==> src/rtl/moore_sm_pkg.sv <==
// Shared types for the 1-0-1-1 Moore pattern detector: state encoding and
// the state-to-output decode used by the top.
package moore_sm_pkg;

  localparam int OUT_W = 3;

  typedef enum logic [2:0] {
    S0 = 3'd0,
    S1 = 3'd1,
    S2 = 3'd2,
    S3 = 3'd3,
    S4 = 3'd4
  } state_t;

  // Output code is state index + 1; any unused encoding reads as idle (1).
  function automatic logic [OUT_W-1:0] state_to_out(input state_t s);
    logic [OUT_W-1:0] o;
    case (s)
      S0:      o = 3'd1;
      S1:      o = 3'd2;
      S2:      o = 3'd3;
      S3:      o = 3'd4;
      S4:      o = 3'd5;
      default: o = 3'd1;
    endcase
    return o;
  endfunction

endpackage

==> src/rtl/moore_sm.sv <==
// Moore detector for the serial pattern 1-0-1-1 (overlap allowed).
// out reports the registered state as index+1; out==5 means detected.
module moore_sm
  import moore_sm_pkg::*;
(
  input  logic             clk,
  input  logic             reset,
  input  logic             in,
  output logic [OUT_W-1:0] out
);

  state_t state;
  state_t state_next;

  always_ff @(posedge clk) begin
    if (!reset) state <= S0;
    else        state <= state_next;
  end

  // Each state records the longest pattern prefix that is a suffix of the input.
  always_comb begin
    state_next = S0;
    case (state)
      S0:      state_next = in ? S1 : S0;
      S1:      state_next = in ? S1 : S2;
      S2:      state_next = in ? S3 : S0;
      S3:      state_next = in ? S4 : S2;
      S4:      state_next = in ? S1 : S2;
      default: state_next = S0;
    endcase
  end

  assign out = state_to_out(state);

endmodule

==> config.mk <==
export PLATFORM = ihp-sg13g2
export DESIGN_NAME = moore_sm
export DESIGN_NICKNAME = d
export VERILOG_FILES = /design/src/rtl/moore_sm_pkg.sv /design/src/rtl/moore_sm.sv
export SDC_FILE = /design/constraint.sdc
export NUM_CORES = 1
export LEC_CHECK = 0
export BUFFER_PORTS_ARGS = -buffer_cell sg13g2_buf_1
export CAP_MARGIN = 5
export CORE_AREA = 18 18 81 84
export CTS_BUF_LIST = sg13g2_buf_2 sg13g2_buf_4 sg13g2_buf_8
export DETAILED_ROUTE_END_ITERATION = 8
export DIE_AREA = 0 0 99 102
export SETUP_SLACK_MARGIN = 0.1
export SLEW_MARGIN = 20
export SYNTH_ARGS = -nofsm -noshare
export SYNTH_HDL_FRONTEND = slang
export SYNTH_SLANG_ARGS = --single-unit
==> constraint.sdc <==
create_clock -name clk -period 0.8 [get_ports clk]
set_input_delay 0.08 -clock clk [delete_from_list [all_inputs] [get_ports clk]]
set_output_delay 0.08 -clock clk [all_outputs]
set_load 0.01 [all_outputs]
==> flow_summary.json, run 1 <==
{
  "powerDensity_nw_per_um2": 777.6,
  "postSynthAreaPerCell_sq_um": 14.28,
  "drt_wl_total_microns": 709,
  "ys_seq_area_frac": 0.4476,
  "ys_ff_latch": 3,
  "grt_busiest_layer": "Metal2",
  "clock_latency_ps": 130,
  "end_kind": "output pin",
  "hold_end": "state[1]",
  "clk_pin_slew_ps": 30,
  "critical_path_arrival_ps": 660,
  "cts_buffer_depth": 2,
  "final_common_cell": "buf_2",
  "tapCellCount": 0,
  "min_period_ps": 736.3,
  "grt.overflow.total": 0,
  "final_nets": 42,
  "drive_above_1_share": 0.3947,
  "r2r_cells": 4,
  "drtIter0Drc": 15,
  "crit_path_start_kind": "flip-flop",
  "htreeDepth": 1,
  "dpl_cell_area_sq_um": 379.2,
  "largest_reg_flops": 3,
  "antenna_found_initial": 0,
  "tightest_slew_ps": 99.94,
  "synth_area_sq_um": 328.4,
  "dr.pass1.iters": 2,
  "crit_type": "flip-flop to output pin",
  "hp-class": "input pin to flip-flop",
  "vdd_drop_max_v": 0.0004555,
  "fin_crit_sh": 0.9203,
  "postRouteAntennaNets": 0,
  "relSlewSlack": 0.9601,
  "row_count": 17,
  "fin_util": 0.1213,
  "cts_made_buffers": 3,
  "crit_slowest_cell": "dfrbpq_2",
  "rrSetupSlack_ps": 100,
  "leakagePower_uw": 0.2190,
  "vias_per_cell": 4.658,
  "finalClockSkew_ps": 2.499,
  "core_sq_um": 4010,
  "root_buffer": "buf_2",
  "drv_cap": 0,
  "grt_util_metal4": 0.0009403,
  "grt_pass1_wl_mm": 1.108,
  "dpl.hpwl_microns": 499,
  "metal3_usage": 0.01561,
  "initial_core_util": 0.08190,
  "setup_tns_ps": 0,
  "hold_viol_final": 0,
  "yosys_warnings": 1,
  "die_y_microns": 102,
  "gp_congestion": 0.4355,
  "crit_fanout": 5,
  "whs_path_depth": 3,
  "top_regs": "state x3",
  "ys_types": 14,
  "rr_endpoint": "state[1]",
  "status": "complete, no violations",
  "max_freq_mhz": 1358,
  "setup_viol": 0,
  "grt_max_degree": 8,
  "layout_common_cells": "buf_2 (6), buf_1 (5), inv_1 (4)",
  "grt_setup_unrepaired": "true",
  "syn_to_final_growth_pct": 48.07,
  "clock-sinks": 3,
  "grt_pass1_vias": 178,
  "synthCells": 23,
  "crit_chain": "nor2b_2 -> buf_2 -> inv_4 -> buf_8",
  "dr_total_vias": 177,
  "design_area_sq_um": 486.3,
  "antenna-diode-count": 0,
  "cp.depth": 4,
  "remaining_drc_errors": 0,
  "fp.dieArea_sq_um": 10100,
  "die_w_microns": 99,
  "use_metal2": 0.03056,
  "portBuffers": 5,
  "wl_per_cell_microns": 18.66,
  "crit_family": "buffers and inverters",
  "rr_startpoint": "state[0]",
  "crit_path_max_incr_delay_ps": 200,
  "drv_fanout": 0,
  "grt_usage": 0.01137,
  "finalMaxSlewViolations": 0,
  "cts_tree": "built",
  "worstHoldStart": "reset",
  "crit_buf_inv": 3,
  "worstPathRequired_ps": 720,
  "ioPinCount": 6,
  "top_register": "state"
}
routing by layer:
metal | up-vias | routed length, microns | share of wire
Metal1 | 104 | - | -
Metal2 | 73 | 451 | 0.64
Metal3 | 0 | 257 | 0.36
Metal4 | 0 | 0 | 0
Metal5 | - | 0 | 0
cell families after synthesis:
kind of cell / count (synthesis) / share of synthesized area
buf+inv: 5 / 0.1050
compound gates: 4 / 0.1213
other cells: 1 / 0.02210
simple gates: 9 / 0.2597
xor+xnor: 1 / 0.04421
flops: 3 / 0.4476
worst max path at each step:
stage / start / to / slack, ps
global placement: state[1] / state[1] / 120
detailed placement: state[0] / state[2] / 110
CTS: state[0] / out[0] / 70
global route: state[0] / out[1] / 4
floorplan: state[1] / state[1] / 170
finish: state[0] / out[0] / 60
cell usage after synthesis:
cell type | instances | area (sq um)
nor2_1 | 4 | 29.03
tiehi | 1 | 7.258
a22oi_1 | 2 | 21.70
nor2b_1 | 1 | 9.072
inv_4 | 1 | 10.89
or4_1 | 1 | 14.52
xnor2_1 | 1 | 14.52
nor2b_2 | 1 | 12.70
inv_1 | 3 | 16.33
a21oi_1 | 2 | 18.14
dfrbpq_1 | 3 | 147.0
nor4_1 | 1 | 10.89
inv_2 | 1 | 7.258
nor3_1 | 1 | 9.072
worst register-to-register path, stage by stage (launching register included):
cell and delay (ps):
dfrbpq_2 200, nor2b_2 120, buf_2 100, a22oi_1 80, a21oi_1 80
metrics by stage:
step	total power, uW	setup slack, ps	cells	hold WS (ps)
floorplan	232.1	165.0	25	183.3
global route	400.2	4.149	38	155.9
detailed placement	242.6	109.7	30	277.4
CTS	377.5	67.96	37	136.2
global placement	241.2	124.3	30	268.5
finish	378.1	63.75	38	140.9
power by group:
group / internal (uW) / switching (uW)
logic: 21.3 / 21.4
clock network: 76.7 / 44.0
registers: 210 / 4.21
total: 308 / 69.6
cell type report:
cell class | count | area [sq um]
fillers | 313 | 3524
multi-input cells | 14 | 154.2
flip-flops and latches | 3 | 152.4
repair buffers | 9 | 87.09
inverters | 5 | 38.10
clock buffers | 3 | 27.22
tie cells | 3 | 21.77
clock inverters | 1 | 5.443
what timing repair did:
action | in CTS | in global routing
setup buffers | 3 | 1
pin swaps | 0 | 2
endpoints found under the setup margin | 3 | 5
hold buffers | 0 | 0
gates resized for setup | 8 | 2
Power figures use the tool's default switching activity.
==> run 2: changes to the inputs <==
- clock period: 0.8 -> 0.9 ns (I/O delays scaled with it)
==> flow_summary.json, run 2 (synthesis gave the netlist of run 1 again) <==
{
  "initial_core_util": 0.08190,
  "die_w_microns": 99,
  "tapCellCount": 0,
  "cts_made_buffers": 3,
  "tightest_slew_ps": 131.9,
  "crit_path_start_kind": "flip-flop",
  "fin_crit_sh": 0.8549,
  "top_register": "state",
  "grt.overflow.total": 0,
  "dr_total_vias": 175,
  "final_nets": 41,
  "ioPinCount": 6,
  "drv_fanout": 0,
  "hold_viol_final": 0,
  "antenna_found_initial": 0,
  "drt_wl_total_microns": 578,
  "rr_startpoint": "state[0]",
  "cts_tree": "built",
  "finalMaxSlewViolations": 0,
  "max_freq_mhz": 1300,
  "cts_hold_buf": 0,
  "crit_path_max_incr_delay_ps": 250,
  "critical_path.endpoint": "out[2]",
  "core_sq_um": 4010,
  "largest_reg_flops": 3,
  "top_regs": "state x3",
  "die_y_microns": 102,
  "leakagePower_uw": 0.2217,
  "crit_buf_inv": 2,
  "status": "complete, no violations",
  "grt_usage": 0.009804,
  "grt_max_degree": 8,
  "fp.dieArea_sq_um": 10100,
  "powerDensity_nw_per_um2": 746.5,
  "rr_endpoint": "state[1]",
  "crit_fanout": 5,
  "antenna-diode-count": 0,
  "grt_pass1_wl_microns": 943,
  "clock_latency_ps": 130,
  "postRouteAntennaNets": 0,
  "cts_buffer_depth": 2,
  "grt_pass1_vias": 169,
  "final_common_cell": "buf_1",
  "cp-startpoint": "state[1]",
  "fin_util": 0.1091,
  "drv_cap": 0,
  "clk_pin_slew_ps": 30,
  "setup_viol": 0,
  "portBuffers": 5,
  "row_count": 17,
  "min_period_ps": 769.4,
  "grt_setup_unrepaired": "true",
  "drive_above_1_share": 0.2162,
  "dpl.hpwl_microns": 467.2,
  "dr_wl_metal4_microns": 10,
  "crit_family": "flip-flops",
  "syn_to_final_growth_pct": 33.15,
  "r2r_cells": 5,
  "drtIter0Drc": 1,
  "finalClockSkew_ps": 0.6535,
  "wl_per_cell_microns": 15.62,
  "remaining_drc_errors": 0,
  "end_kind": "output pin",
  "hp-class": "input pin to flip-flop",
  "root_buffer": "buf_2",
  "clock-sinks": 3,
  "crit_chain": "nor2_1 -> a22oi_1 -> inv_1 -> buf_2",
  "rrSetupSlack_ps": 140,
  "cp.depth": 4,
  "vdd_drop_max_v": 0.001058,
  "wl_metal2_microns": 310,
  "relSlewSlack": 0.9474,
  "critical_path_arrival_ps": 680,
  "worstPathRequired_ps": 810,
  "dr.pass1.iters": 4,
  "holdWs_ps": 136.7,
  "gp_congestion": 0.4355,
  "htreeDepth": 1,
  "crit_slowest_cell": "dfrbpq_1",
  "vias_per_cell": 4.730,
  "crit_type": "flip-flop to output pin",
  "layout_common_cells": "buf_1 (7), nor2_1 (4), inv_1 (4), buf_2 (4), tiehi (3)",
  "routed-wl-metal3_microns": 257,
  "setup_tns_ps": 0
}
==> run 2: cell type report <==
type | instances | area [sq um]
multi-input combinational | 14 | 139.7
timing repair buffer | 8 | 59.88
sequential | 3 | 148.8
fill | 312 | 3573
inverter | 5 | 34.47
tie | 3 | 21.77
clock inverter | 1 | 5.443
clock buffer | 3 | 27.22
==> run 2: how the worst min path moves through the flow <==
stage          start       end  slack [ps]  depth (start not counted)
2_1_floorplan  reset  state[1]         190                          2
3_3_place_gp   reset  state[1]         280                          3
3_5_place_dp   reset  state[1]         280                          3
5_1_grt        reset  state[1]         150                          3
4_1_cts        reset  state[1]         140                          3
6_report       reset  state[1]         140                          3
==> run 2: where the power goes <==
part / internal, uW / switching, uW
combinational: 12.7 / 15.1
sequential: 186 / 3.97
clock: 68.2 / 40.2
total: 267 / 59.3
==> run 2: worst register-to-register path, stage delays in order, from the launching register on <==
cell and delay (ps):
dfrbpq_2 210, nor2b_2 130, buf_1 80, buf_1 60
a22oi_1 70, a21oi_1 90
==> run 2: what timing repair did <==
item                                    in CTS  in global routing
pin swaps                                    0                  0
gates resized for setup                      1                  1
setup buffers                                2                  1
endpoints found under the setup margin       1                  2
==> run 2: routing by layer <==
metal   share of wire  GRT usage  vias to the layer above
Metal5              0          0                        -
Metal4          0.017          0                        0
Metal3           0.44    0.01524                        6
Metal2           0.54    0.02492                       67
Metal1              -          -                      102
==> run 2: through the flow <==
| stage | instance area (sq um) | setup slack, ps | instances | power (uW) |
|---|---|---|---|---|
| finish | 437.3 | 130.6 | 37 | 326.4 |
| global route | 437.3 | 77.09 | 37 | 348.6 |
| CTS | 428.2 | 122.2 | 36 | 328.2 |
| detailed placement | 379.2 | 215.9 | 30 | 215.4 |
| global placement | 379.2 | 223.0 | 30 | 214.5 |
| floorplan | 342.9 | 265.0 | 25 | 206.3 |
==> run 3: changes to the inputs <==
- ABC_AREA: unset -> 1
- TNS_END_PERCENT: unset -> 100
==> flow_summary.json, run 3 <==
{
  "crit_slowest_cell": "dfrbpq_2",
  "crit_type": "flip-flop to output pin",
  "end_kind": "output pin",
  "wl_per_cell_microns": 15.60,
  "p_switching_uw": 62.93,
  "dpl_cell_area_sq_um": 415.5,
  "die_w_microns": 99,
  "initial_core_util": 0.09095,
  "htreeDepth": 1,
  "status": "complete, no violations",
  "power_frac_comb": 0.077,
  "vdd_drop_max_v": 0.0004985,
  "drtIter0Drc": 3,
  "tightest_slew_ps": 108.6,
  "syn_to_final_growth_pct": 27.86,
  "remaining_drc_errors": 0,
  "setup_viol": 0,
  "fin_crit_sh": 0.8372,
  "antenna_found_initial": 0,
  "final_common_cell": "nor2_1",
  "cts_buffer_depth": 2,
  "yosys_warnings": 1,
  "postRouteAntennaNets": 0,
  "dr.pass1.iters": 2,
  "max_freq_mhz": 1327,
  "seqPwrFrac": 0.581,
  "clk_pin_slew_ps": 30,
  "dpl.hpwl_microns": 515.6,
  "yosysTopAreaCellShare": 0.4030,
  "clock-sinks": 3,
  "grt_usage": 0.01210,
  "core_sq_um": 4010,
  "synth-xor-area-share": 0,
  "root_buffer": "buf_2",
  "cts_hold_buf": 0,
  "holdWs_ps": 116.2,
  "synth_ff_type": "dfrbpq_1",
  "drive_above_1_share": 0.4000,
  "die_y_microns": 102,
  "grt.overflow.total": 0,
  "fillers": 321,
  "synthCells": 28,
  "drv_cap": 0,
  "switching_share": 0.1914,
  "largest_reg_flops": 3,
  "drt_wl_total_microns": 624,
  "synthMuxAreaShare": 0,
  "grt_pass1_vias": 188,
  "ys_seq_area_frac": 0.4030,
  "top_regs": "state x3",
  "layout_common_cells": "nor2_1 (7), nand2_2 (5), buf_2 (5), nand2_1 (4), buf_1 (4)",
  "ys_ff_latch": 3,
  "yosysMostFrequentCell": "nor2_1",
  "cts_tree": "built",
  "tapCellCount": 0,
  "final_nets": 44,
  "leakagePower_uw": 0.2187,
  "ioPinCount": 6,
  "postSynthAreaPerCell_sq_um": 13.02,
  "relSlewSlack": 0.9567,
  "gp_congestion": 0.4355,
  "synthTopCellsByCount": "nor2_1 (7), nand2_1 (5), nand2_2 (4)",
  "hp-class": "input pin to flip-flop",
  "pwr-share-clk": 0.342,
  "fp.dieArea_sq_um": 10100,
  "synth_compound_area_frac": 0.02488,
  "finalClockSkew_ps": 4.176,
  "setup_ws_ps": 146.5,
  "drv_fanout": 0,
  "grt_max_degree": 6,
  "synth_area_sq_um": 364.7,
  "min_period_ps": 753.5,
  "crit_path_start_kind": "flip-flop",
  "synth.largest_area_cell": "dfrbpq_1",
  "design_area_sq_um": 466.3,
  "crit_path_max_incr_delay_ps": 230,
  "row_count": 17,
  "crit_chain": "inv_8 -> nand2_2 -> inv_1 -> nor3_1 -> buf_2",
  "antenna-diode-count": 0,
  "synth_comb_area_leader": "simple AND/OR/NAND/NOR gates",
  "dr_total_vias": 169,
  "post-place-ws_ps": 238.1,
  "cts_made_buffers": 3,
  "synth-simple-area-share": 0.4080,
  "crit_fanout": 3,
  "clock_latency_ps": 140,
  "power.internal_uw": 265.6,
  "worstPathRequired_ps": 810,
  "ys_top_cells_by_area": "dfrbpq_1 (40%), nor2_1 (14%), nand2_2 (12%), nand2_1 (10%), inv_4 (6.0%)",
  "powerDensity_nw_per_um2": 705.0,
  "top_register": "state",
  "critical_path_arrival_ps": 660,
  "ys_types": 12,
  "hold_viol_final": 0,
  "grt_pass1_wl_mm": 1.087,
  "grt_setup_unrepaired": "true",
  "vias_per_cell": 4.225,
  "finalMaxSlewViolations": 0,
  "portBuffers": 5,
  "setup_tns_ps": 0
}
==> run 3: critical path, delay by kind of cell (launching register included) <==
kind          cells  cell delay (ps)
simple gates      2              120
flops             1              230
buf+inv           3              170
==> run 3: layout make-up <==
cell class | count | area [sq um] | share of cell area
multi-input cells | 19 | 161.5 | 0.3463
clock inverters | 1 | 5.443 | 0.01167
flip-flops and latches | 3 | 150.6 | 0.3230
clock buffers | 3 | 27.22 | 0.05837
repair buffers | 6 | 47.17 | 0.1012
tie cells | 3 | 21.77 | 0.04669
inverters | 5 | 52.62 | 0.1128
==> run 3: routing by layer <==
metal	vias up	routed length, microns	GRT usage
Metal1	105	-	-
Metal2	64	368	0.03573
Metal3	0	256	0.01486
Metal4	0	0	0
Metal5	-	0	0
==> run 3: what timing repair did <==
action,4_1_cts,5_1_grt
setup buffers,0,1
resized for setup,1,4
endpoints found under the setup margin,2,2
==> run 3: final timing paths <==
| check | startpoint | to | slack, ps | cells after the start |
|---|---|---|---|---|
| max | state[1] | out[1] | 150 | 5 |
| min | reset | state[2] | 120 | 3 |
| max reg2reg | state[1] | state[2] | 310 | 4 |
| min reg2reg | state[0] | state[2] | 390 | 4 |
==> run 3: kinds of logic after synthesis <==
kind of cell | Yosys count
other | 1
AND/OR/NAND/NOR | 18
AO/OA/AOI/OAI | 1
buffers and inverters | 5
flip-flops | 3
==> run 3: power by group through the flow <==
stage / combinational [uW] / sequential (uW) / clock [uW]
6_report: 25.4 / 191 / 112
3_3_place_gp: 24.1 / 191 / 0
2_1_floorplan: 16.1 / 190 / 0
3_5_place_dp: 24.8 / 191 / 0
5_1_grt: 29.7 / 191 / 130
4_1_cts: 24.7 / 190 / 117
==> run 3: per-stage QoR <==
stage                 util  total power, uW  std cells
detailed placement  0.1036            215.8         35
global route        0.1163            350.7         40
global placement    0.1036            214.9         35
floorplan                -            206.5         30
finish              0.1163            328.8         40
CTS                 0.1122            331.4         39
